### config.mk
export PLATFORM = asap7
export DESIGN_NAME = eth_tx_ctrl
export DESIGN_NICKNAME = d
export VERILOG_FILES = /design/src/rtl/eth_tx_ctrl.sv
export SDC_FILE = /design/constraint.sdc
export NUM_CORES = 1
export LEC_CHECK = 0
export BUFFER_PORTS_ARGS = -buffer_cell BUFx2_ASAP7_75t_R
export CAP_MARGIN = 25
export CORE_MARGIN = 1
export CORE_UTILIZATION = 39
export CORNER = TC
export DETAILED_ROUTE_END_ITERATION = 16
export PLACE_DENSITY = 0.55
export SLEW_MARGIN = 30
export SYNTH_ARGS = -nofsm -noshare
export SYNTH_HDL_FRONTEND = slang
export SYNTH_SLANG_ARGS = --single-unit
### constraint.sdc
# times in ps, capacitances in fF
create_clock -name Clk -period 930 [get_ports Clk]
set_input_delay 139.5 -clock Clk [delete_from_list [all_inputs] [get_ports Clk]]
set_output_delay 139.5 -clock Clk [all_outputs]
set_load 0.5 [all_outputs]
### src/rtl/eth_tx_ctrl.sv
// RMII Ethernet frame transmitter: preamble, header, payload, pad, FCS, IFG.
// Sends one dibit per clock on Txd and pulls payload bytes via Data_Rd.
module eth_tx_ctrl #(
  parameter logic [47:0] pDEST_MAC = 48'hFFFFFFFFFFFF,
  parameter logic [47:0] pSRC_MAC  = 48'h020000000001,
  parameter logic [15:0] pLEN_TYPE = 16'hFFFF
) (
  input  logic        Clk,
  input  logic        Rst_N,
  input  logic        Tx_Start,
  input  logic [15:0] Tx_Len,
  input  logic [7:0]  Data_Byte,
  input  logic        Data_Valid,
  output logic        Data_Rd,
  output logic [1:0]  Txd,
  output logic        Tx_En,
  output logic        Busy,
  output logic        Done,
  output logic        Underrun
);

  typedef enum logic [3:0] {
    TX_IDLE,
    TX_PREAMBLE,
    TX_DEST,
    TX_SRC,
    TX_LEN_TYPE,
    TX_PAYLOAD,
    TX_PAD,
    TX_FCS,
    TX_IFG
  } state_t;

  state_t      state_q, state_d;
  logic [10:0] dib_q, dib_d;
  logic [10:0] byte_q, byte_d;
  logic [10:0] len_q, len_d;
  logic [7:0]  data_q, data_d;
  logic [31:0] crc_q, crc_d;
  logic [1:0]  txd_q, txd_d;
  logic        en_q, en_d;
  logic        rd_q, rd_d;
  logic        busy_q, busy_d;
  logic        done_q, done_d;
  logic        und_q, und_d;
  logic        byte_end;

  assign byte_end = &dib_q[1:0];

  function automatic logic [1:0] dibit(
    input logic [7:0] b,
    input logic [1:0] d
  );
    logic [7:0] s;
    s = b >> {d, 1'b0};
    return s[1:0];
  endfunction

  function automatic logic [7:0] mac_byte(
    input logic [47:0] m,
    input logic [2:0]  i
  );
    logic [47:0] s;
    s = m >> {3'd5 - i, 3'b000};
    return s[7:0];
  endfunction

  function automatic logic [1:0] fcs_dibit(
    input logic [31:0] c,
    input logic [3:0]  d
  );
    logic [31:0] s;
    s = c >> {d, 1'b0};
    return s[1:0];
  endfunction

  function automatic logic [31:0] crc2(
    input logic [31:0] c,
    input logic [1:0]  d
  );
    logic [31:0] r;
    r = c;
    for (int i = 0; i < 2; i++) begin
      if (r[0] ^ d[i]) r = (r >> 1) ^ 32'hEDB88320;
      else             r = r >> 1;
    end
    return r;
  endfunction

  // Next state and counters; a failed payload fetch overrides everything.
  always_comb begin
    state_d = state_q;
    dib_d   = dib_q + 11'd1;
    byte_d  = byte_q;
    len_d   = len_q;
    data_d  = data_q;
    done_d  = 1'b0;
    und_d   = 1'b0;
    unique case (state_q)
      TX_IDLE: begin
        dib_d  = '0;
        byte_d = '0;
        if (Tx_Start) begin
          state_d = TX_PREAMBLE;
          len_d   = (Tx_Len > 16'd1500) ? 11'd1500 : Tx_Len[10:0];
        end
      end
      TX_PREAMBLE: begin
        if (dib_q == 11'd31) begin
          state_d = TX_DEST;
          dib_d   = '0;
        end
      end
      TX_DEST: begin
        if (byte_end) begin
          dib_d  = '0;
          byte_d = byte_q + 11'd1;
          if (byte_q == 11'd5) begin
            state_d = TX_SRC;
            byte_d  = '0;
          end
        end
      end
      TX_SRC: begin
        if (byte_end) begin
          dib_d  = '0;
          byte_d = byte_q + 11'd1;
          if (byte_q == 11'd5) begin
            state_d = TX_LEN_TYPE;
            byte_d  = '0;
          end
        end
      end
      TX_LEN_TYPE: begin
        if (byte_end) begin
          dib_d  = '0;
          byte_d = byte_q + 11'd1;
          if (byte_q == 11'd1) begin
            state_d = (len_q == '0) ? TX_PAD : TX_PAYLOAD;
            byte_d  = '0;
          end
        end
      end
      TX_PAYLOAD: begin
        if (byte_end) begin
          dib_d  = '0;
          byte_d = byte_q + 11'd1;
          if (byte_q == len_q - 11'd1) begin
            state_d = (len_q < 11'd46) ? TX_PAD : TX_FCS;
            byte_d  = '0;
          end
        end
      end
      TX_PAD: begin
        if (byte_end) begin
          dib_d  = '0;
          byte_d = byte_q + 11'd1;
          if (byte_q == 11'd45 - len_q) begin
            state_d = TX_FCS;
            byte_d  = '0;
          end
        end
      end
      TX_FCS: begin
        if (dib_q == 11'd15) begin
          state_d = TX_IFG;
          dib_d   = '0;
          done_d  = 1'b1;
        end
      end
      TX_IFG: begin
        if (dib_q == 11'd47) begin
          state_d = TX_IDLE;
          dib_d   = '0;
        end
      end
      default: state_d = TX_IDLE;
    endcase
    if (rd_q) begin
      data_d = Data_Byte;
      if (!Data_Valid) begin
        state_d = TX_IFG;
        dib_d   = '0;
        byte_d  = '0;
        und_d   = 1'b1;
      end
    end
  end

  // Registered-output decode from the upcoming state, plus CRC accumulation.
  always_comb begin
    txd_d = 2'b00;
    en_d  = 1'b0;
    unique case (state_d)
      TX_PREAMBLE: begin
        en_d  = 1'b1;
        txd_d = (dib_d == 11'd31) ? 2'b11 : 2'b01;
      end
      TX_DEST: begin
        en_d  = 1'b1;
        txd_d = dibit(mac_byte(pDEST_MAC, byte_d[2:0]), dib_d[1:0]);
      end
      TX_SRC: begin
        en_d  = 1'b1;
        txd_d = dibit(mac_byte(pSRC_MAC, byte_d[2:0]), dib_d[1:0]);
      end
      TX_LEN_TYPE: begin
        en_d  = 1'b1;
        txd_d = dibit(byte_d[0] ? pLEN_TYPE[7:0] : pLEN_TYPE[15:8],
                      dib_d[1:0]);
      end
      TX_PAYLOAD: begin
        en_d  = 1'b1;
        txd_d = dibit(data_d, dib_d[1:0]);
      end
      TX_PAD: en_d = 1'b1;
      TX_FCS: begin
        en_d  = 1'b1;
        txd_d = fcs_dibit(~crc_q, dib_d[3:0]);
      end
      default: ;
    endcase
    crc_d = crc_q;
    if (state_q == TX_IDLE) crc_d = '1;
    else if (state_d inside {TX_DEST, TX_SRC, TX_LEN_TYPE, TX_PAYLOAD, TX_PAD})
      crc_d = crc2(crc_q, txd_d);
    busy_d = (state_d != TX_IDLE);
    rd_d = (dib_d[1:0] == 2'b11) &&
           (((state_d == TX_LEN_TYPE) && (byte_d == 11'd1) &&
             (len_q != '0)) ||
            ((state_d == TX_PAYLOAD) && (byte_d != len_q - 11'd1)));
  end

  // State, counters and output registers with synchronous reset.
  always_ff @(posedge Clk) begin
    if (!Rst_N) begin
      state_q <= TX_IDLE;
      dib_q   <= '0;
      byte_q  <= '0;
      len_q   <= '0;
      data_q  <= '0;
      crc_q   <= '1;
      txd_q   <= 2'b00;
      en_q    <= 1'b0;
      rd_q    <= 1'b0;
      busy_q  <= 1'b0;
      done_q  <= 1'b0;
      und_q   <= 1'b0;
    end else begin
      state_q <= state_d;
      dib_q   <= dib_d;
      byte_q  <= byte_d;
      len_q   <= len_d;
      data_q  <= data_d;
      crc_q   <= crc_d;
      txd_q   <= txd_d;
      en_q    <= en_d;
      rd_q    <= rd_d;
      busy_q  <= busy_d;
      done_q  <= done_d;
      und_q   <= und_d;
    end
  end

  assign Txd      = txd_q;
  assign Tx_En    = en_q;
  assign Data_Rd  = rd_q;
  assign Busy     = busy_q;
  assign Done     = done_q;
  assign Underrun = und_q;

endmodule
Word-level counts from Yosys, hierarchy flattened

Index checks and enable logic that the tools add are counted.

Reductions and logical operators: 18
$add $sub $neg: 5
Shift operators: 7
Bitwise operators: 6
Eq/ne operators: 26
Magnitude comparators: 2
Muxes and demuxes: 48

Operators with widths:

| kind                  | count |
|---|---|
| $mux 11               | 17 |
| $mux 32               | 4 |
| $pmux 11 s5           | 2 |
| $mux 4                | 16 |
| $shr 48x6->8 const A  | 1 |
| $shr 42x6->8 const A  | 1 |
| $pmux 4 s9            | 1 |
| $eq 4x3->1 const B    | 8 |
| $not 32->32           | 1 |
| $shr 32x5->2          | 1 |
| $not 13->14           | 2 |
| $shr 8x3->2           | 3 |
| $add 11x1->11 const B | 2 |
| $eq 11x1->1 const B   | 2 |
| $eq 11x11->1          | 2 |
| $eq 11x5->1 const B   | 2 |
| $eq 4x2->1 const B    | 4 |
| $gt 16x11->1 const B  | 1 |
| $pmux 2 s6            | 1 |
| $eq 11x3->1 const B   | 1 |
| $eq 11x4->1 const B   | 1 |
| $eq 11x6->1 const B   | 1 |
| $logic_not 11->1      | 1 |
| $lt 11x6->1 const B   | 1 |
| other kinds (23)      | 36 |

Flip-flop bits (word level): 84
Logic and storage cells: 124

Depth between registers and ports, before layout

Depth in word-level cells: 17
Mapped depth: 16
Depth with buffers taken out: 12

Worst setup path after synthesis

No wires, ideal clock.

Path kind: register to register
Start point: reg dib_q[1]
End point: reg crc_q[26]
Arrival: 570.3 ps
Slack: 338.8 ps
Library setup time: 20.9 ps
Cell stages (with the launch flop): 17
Buffers on the path: 4
Clock period less this slack: 591.2 ps
Cell sequence: DFFHQNx1 BUFx6f OR4x1 OR5x1 AO21x1 BUFx6f BUFx6f OA211x2 AO221x1 OA211x2 OA21x2 OA211x2 OR5x1 XNOR2x2 BUFx6f OR4x1 AND5x1

Cells in the longest elaborated chain, start to end: 15
Elaborated cells on any way between the ends: 56
Classes of those cells: add/sub: 2; eq/ne: 11; shift: 7; mux: 31; bitwise: 3; reduce/logical: 2

RTL lines:

| what                                                | line | source |
|---|---|---|
| from (decl)                                         | 35   | `logic [10:0] dib_q, dib_d;` |
| from (signal assigned)                              | 251  | `dib_q <= dib_d;` |
| $reduce_and 2->1                                    | 48   | `assign byte_end = &dib_q[1:0];` |
| $mux 11 (on tied branches)                          | -    |  |
| $pmux 11 s5                                         | 99   | `unique case (state_q)` |
| $mux 11                                             | 181  | `if (!Data_Valid) begin` |
| $mux 11                                             | 179  | `if (rd_q) begin` |
| $sub 3x3->3                                         | 64   | `s = m >> {3'd5 - i, 3'b000};` |
| $shr 42x6->8 / $shr 48x6->8 (equally long branches) | 64   |  |
| $shr 8x3->2                                         | 55   | `s = b >> {d, 1'b0};` |
| $pmux 2 s6                                          | 194  | `unique case (state_d)` |
| $xor 1x1->1                                         | 84   | `if (r[0] ^ d[i]) r = (r >> 1) ^ 32'hEDB88320;` |
| $mux 32                                             | 84   |  |
| $mux 32                                             | 225  | `else if (state_d inside {TX_DEST, TX_SRC, TX_LEN_TYPE, TX_PAYLOAD, TX_PAD})` |
| $mux 32                                             | 224  | `if (state_q == TX_IDLE) crc_d = '1;` |
| $not 13->14 (no source line)                        | -    |  |
| $mux 32                                             | 84   |  |
| to (signal assigned)                                | 255  | `crc_q <= crc_d;` |
| to (decl)                                           | 39   | `logic [31:0] crc_q, crc_d;` |

Several ways; a longest one is shown, not always the timed one. The select of a mux whose other input is x is not followed.
A chain may end at the register's enable or synchronous reset.

Worst setup path in the final report

Start point: reg state_q[3]
End point: reg crc_q[29]

Cells in the longest elaborated chain, start to end: 15
Elaborated cells on any way between the ends: 61
Classes of those cells: add/sub: 1; eq/ne: 16; shift: 7; mux: 29; bitwise: 3; reduce/logical: 5

RTL lines:

| what                                                | line | source |
|---|---|---|
| from (decl)                                         | 34   | `state_t state_q, state_d;` |
| from (signal assigned)                              | 250  | `state_q <= state_d;` |
| $eq 4x2->1                                          | 99   |  |
| $reduce_or 2->1 (no source line)                    | -    |  |
| $pmux 11 s5                                         | 99   |  |
| $mux 11                                             | 181  |  |
| $mux 11                                             | 179  |  |
| $sub 3x3->3                                         | 64   |  |
| $shr 42x6->8 / $shr 48x6->8 (equally long branches) | 64   |  |
| $shr 8x3->2                                         | 55   |  |
| $pmux 2 s6                                          | 194  |  |
| $xor 1x1->1                                         | 84   |  |
| $mux 32                                             | 84   |  |
| $mux 32                                             | 225  |  |
| $mux 32                                             | 224  |  |
| $not 13->14 (no source line)                        | -    |  |
| $mux 32                                             | 84   |  |

Several ways; a longest one is shown, not always the timed one. The select of a mux whose other input is x is not followed.

==> report_table.html <==
<table>
<tr><th>Metric</th><th>Value</th></tr>
<tr><th colspan="2">Layout</th></tr>
<tr><td>Utilization after layout</td><td>0.4123</td></tr>
<tr><td>Layout net count</td><td>825</td></tr>
<tr><td>Fill count</td><td>1213</td></tr>
<tr><td>Antenna fix cells</td><td>0</td></tr>
<tr><td>FF+latch area</td><td>24.49 sq um</td></tr>
<tr><td>Multi-input gate area in the final layout</td><td>67.14 sq um</td></tr>
<tr><td>Share of final-layout standard cells stronger than drive strength 1</td><td>0.3167</td></tr>
<tr><td>Area delta synth-&gt;final</td><td>3.763%</td></tr>
<tr><th colspan="2">Global routing</th></tr>
<tr><td>Pin count of the biggest net entering global routing</td><td>60</td></tr>
<tr><td>First-pass GRT wire length</td><td>3470 um</td></tr>
<tr><td>GRT Residual Overflow</td><td>0</td></tr>
<tr><td>Number of global-route vias before repair</td><td>6730</td></tr>
<tr><td>Overall Global Routing Usage</td><td>0.08325</td></tr>
<tr><th colspan="2">Drt</th></tr>
<tr><td>Detailed-router iteration count before antenna repair</td><td>4</td></tr>
<tr><td>M2 Routed Length</td><td>944 um</td></tr>
<tr><td>DRT Wirelength</td><td>2257 um</td></tr>
<tr><td>Vias after detailed routing</td><td>7497</td></tr>
<tr><td>Drc violations</td><td>0</td></tr>
<tr><td>Starting DRC count in detailed routing</td><td>245</td></tr>
<tr><td>Final antenna-violating net count</td><td>0</td></tr>
<tr><td>DR WL M4</td><td>169 um</td></tr>
<tr><td>Detailed-routed wire length on M3</td><td>1098 um</td></tr>
<tr><td>Avg Vias per Cell</td><td>8.167</td></tr>
<tr><td>Routed WL per cell</td><td>2.459 um</td></tr>
<tr><th colspan="2">CTS</th></tr>
<tr><td>Clock tree from TritonCTS</td><td>built</td></tr>
<tr><td>Skew-Pair Late Insertion Delay</td><td>69 ps</td></tr>
<tr><td>Worst-case clock buffer depth</td><td>2</td></tr>
<tr><td>Clock tree root buffer cell</td><td>BUFx4</td></tr>
<tr><td>Count of hold buffers inserted by post-cts repair</td><td>0</td></tr>
<tr><td>H-tree levels</td><td>3</td></tr>
<tr><td>Post-CTS sizing</td><td>0</td></tr>
<tr><td>Total clock buffers created by CTS</td><td>9</td></tr>
<tr><td>TritonCTS Sinks</td><td>84</td></tr>
<tr><td>CTS clock-pin slew for the worst setup and hold paths</td><td>33 ps</td></tr>
<tr><td>Post-CTS setup repair buffer count</td><td>0</td></tr>
<tr><th colspan="2">Logic synthesis</th></tr>
<tr><td>Mean area per synthesized cell</td><td>0.1215 sq um</td></tr>
<tr><td>Cells after synthesis</td><td>813</td></tr>
<tr><td>Most common cell in the synthesized netlist</td><td>DFFHQNx1</td></tr>
<tr><td>Number of distinct library cells after synthesis</td><td>37</td></tr>
<tr><td>Post-synth top cells</td><td>DFFHQNx1, NAND2x1, AND2x2, BUFx2, INVx1</td></tr>
<tr><td>Primary flip-flop cell chosen by synthesis mapping</td><td>DFFHQNx1</td></tr>
<tr><td>Yosys Warn Count</td><td>1</td></tr>
<tr><td>Fraction of the yosys area taken by sequential cells</td><td>0.2479</td></tr>
<tr><td>Proportion of netlist area held by the largest area contributor</td><td>0.2479</td></tr>
<tr><td>Flop and latch count out of synthesis</td><td>84</td></tr>
<tr><td>Main area contributors after synthesis</td><td>DFFHQNx1, NAND2x1, XNOR2x2, AND2x2, AND3x1</td></tr>
<tr><td>Library cell occupying the most area in the post-synthesis netlist</td><td>DFFHQNx1</td></tr>
<tr><td>Mapped cell area</td><td>98.79 sq um</td></tr>
<tr><td>Net count of the mapped netlist</td><td>841</td></tr>
<tr><td>FFs w/ async S/R, synth</td><td>0</td></tr>
<tr><th colspan="2">Worst setup path</th></tr>
<tr><td>Worst reg2reg setup slack</td><td>197 ps</td></tr>
<tr><td>Worst Path Max Fanout</td><td>21</td></tr>
<tr><td>Kind of end point of the critical path</td><td>flip-flop</td></tr>
<tr><td>Required time of the worst setup path</td><td>984 ps</td></tr>
<tr><td>Crit Path Class</td><td>reg2reg</td></tr>
<tr><td>Category of the worst setup path launch point</td><td>flip-flop</td></tr>
<tr><td>Arr. time, crit path</td><td>787 ps</td></tr>
<tr><td>Capture instance of the worst register-to-register path</td><td>crc_q[29]$_SDFFE_PP1P_</td></tr>
<tr><td>Start of the worst register-to-register path</td><td>state_q[3]$_SDFF_PN0_</td></tr>
<tr><td>Logic depth of the worst register-to-register path</td><td>12</td></tr>
<tr><th colspan="2">Timing</th></tr>
<tr><td>Slew of the pin with the lowest slew margin</td><td>208.7 ps</td></tr>
<tr><td>Fin Setup TNS</td><td>0 ps</td></tr>
<tr><td>Crit path time final</td><td>732.8 ps</td></tr>
<tr><td>Max-slew headroom at the worst pin</td><td>0.3480</td></tr>
<tr><td>Maximum clock frequency</td><td>1365 MHz</td></tr>
<tr><td>Final period util</td><td>0.7880</td></tr>
<tr><td>Final-report setup violation count</td><td>0</td></tr>
<tr><td>Setup clock skew after layout</td><td>6.047 ps</td></tr>
<tr><td>Unrepaired setup endpoints after global routing</td><td>no</td></tr>
<tr><td>Pins Over Slew Limit</td><td>0</td></tr>
<tr><td>Hold Fails Final Rpt</td><td>0</td></tr>
<tr><th colspan="2">Placement</th></tr>
<tr><td>Post-detailed-placement half-perimeter wirelength</td><td>1655 um</td></tr>
<tr><td>Number of input and output port buffers inserted</td><td>34</td></tr>
<tr><td>Routability-driven placement congestion ratio</td><td>0.5895</td></tr>
<tr><th colspan="2">Min path</th></tr>
<tr><td>Startpoint of the tightest hold check path</td><td>data_q[5]$_SDFF_PN0_</td></tr>
<tr><td>Hold Path Class</td><td>reg2reg</td></tr>
<tr><td>Worst hold path cell count</td><td>2</td></tr>
<tr><td>End point of the most critical hold path</td><td>data_q[5]$_SDFF_PN0_</td></tr>
<tr><th colspan="2">Power</th></tr>
<tr><td>Sequential Power Share</td><td>0.477</td></tr>
<tr><td>Part of the total power dissipated in combinational logic</td><td>0.183</td></tr>
<tr><td>Clk network pwr share</td><td>0.341</td></tr>
<tr><td>Switching power as a share of total power</td><td>0.3082</td></tr>
<tr><td>Leakage power figure</td><td>95.30 nW</td></tr>
<tr><td>Internal power</td><td>161.1 uW</td></tr>
<tr><td>Net Switching</td><td>71.83 uW</td></tr>
<tr><td>Power density over cell area</td><td>2273 nW/um^2</td></tr>
<tr><td>Max VDD drop</td><td>0.8874 mV</td></tr>
<tr><th colspan="2">Floorplan</th></tr>
<tr><td>Placeable Area</td><td>248.6 sq um</td></tr>
<tr><td>Starting utilization of the core area</td><td>0.3974</td></tr>
<tr><td>Die Span X</td><td>17.92 um</td></tr>
<tr><td>Die Outline Area</td><td>320.9 sq um</td></tr>
<tr><td>Standard-cell row count</td><td>58</td></tr>
<tr><td>Die Y-Extent</td><td>17.92 um</td></tr>
<tr><td>Number of top-level pins</td><td>35</td></tr>
<tr><th colspan="2">Run status</th></tr>
<tr><td>Run status</td><td>complete, no violations</td></tr>
<tr><th colspan="2">Flow run</th></tr>
<tr><td>Count of max-cap constraint violations</td><td>0</td></tr>
</table>
placed cells by master (no fill, tap or decap), types with 19 or more instances in the layout:
master	netlist	final
OR4x1	27	27
AND2x2	53	53
NAND2x1	69	69
XNOR2x2	34	34
OR3x1	40	40
INVx1	50	50
AO21x1	43	43
NOR2x1	47	47
AND3x1	48	48
DFFHQNx1	84	84
AOI21x1	21	21
OA211x2	36	36
OA21x2	27	27
OAI21x1	24	24
OR5x1	19	19
BUFx2	52	34
metal layers:
layer	vias up	global-route usage	share of wire
M7	-	0	0
M3	419	0.1671	0.49
M6	0	0	0
M5	0	0.01812	0.020
M4	41	0.01461	0.075
M1	2903	-	-
M2	4134	0.2035	0.42
kinds of logic (layout without fill, tap and decap cells):
family | count (synthesis) | after routing | share of synthesized area
AOI/OAI and AO/OA | 205 | 205 | 0.2532
xor gates and xnor gates | 49 | 49 | 0.07955
buffers and inverters | 113 | 102 | 0.07261
DFF | 84 | 84 | 0.2479
and+or+nand+nor | 362 | 362 | 0.3467
state kept, by name, summed over array words and instances (netlist names), 2 cells and up:
name and count:
crc_q 32, byte_q 11, dib_q 11, len_q 11, data_q 8, state_q 4
Txd 2
layout make-up:
| type | instances | share of cell area |
|---|---|---|
| clock buffer | 10 | 0.01323 |
| clock inverter | 6 | 0.009245 |
| inverter | 50 | 0.02133 |
| multi-input combinational | 616 | 0.6550 |
| sequential | 84 | 0.2389 |
| tap | 116 | 0.03300 |
| timing repair buffer | 36 | 0.02930 |
power by group through the flow:
stage / Sequential (mW) / Combinational [mW] / Clock [mW]
after floorplan: 0.113 / 0.0408 / 0
after global placement: 0.116 / 0.0423 / 0
after detailed placement: 0.116 / 0.0424 / 0
after CTS: 0.111 / 0.0425 / 0.0808
after global routing: 0.111 / 0.0443 / 0.0842
final: 0.111 / 0.0426 / 0.0794
worst max-delay path, stage by stage (launching register included):
cell	delay [ps]
DFFHQNx1	80
INVx1	49
AOI211x1	80
AO21x1	83
OAI21x1	72
AO221x1	44
OA211x2	35
OR3x1	30
AND4x1	18
OR5x1	58
XOR2x2	76
OR5x1	42
AND5x1	38
stage by stage:
step / setup WS (ps) / hold slack (ps) / std cells / instance area (sq um) / total power, mW
finish: 197.2 / 65.98 / 918 / 102.5 / 0.2330
global route: 176.8 / 68.52 / 918 / 102.5 / 0.2397
CTS: 213.9 / 67.07 / 916 / 102.0 / 0.2343
detailed placement: 216.5 / 67.84 / 900 / 99.68 / 0.1581
global placement: 229.8 / 67.10 / 900 / 99.68 / 0.1580
floorplan: 338.8 / 64.65 / 813 / 98.79 / 0.1538
worst max-delay path by stage:
stage,slack (ps),end,start,cells past startpoint
finish,197,crc_q[29]$_SDFFE_PP1P_,state_q[3]$_SDFF_PN0_,12
global placement,230,crc_q[26]$_SDFFE_PP1P_,state_q[3]$_SDFF_PN0_,12
floorplan,339,crc_q[26]$_SDFFE_PP1P_,dib_q[1]$_SDFF_PN0_,16
global route,177,crc_q[29]$_SDFFE_PP1P_,state_q[3]$_SDFF_PN0_,12
detailed placement,216,crc_q[29]$_SDFFE_PP1P_,state_q[3]$_SDFF_PN0_,12
CTS,214,crc_q[29]$_SDFFE_PP1P_,state_q[3]$_SDFF_PN0_,12
Power figures use the tool's default switching activity.
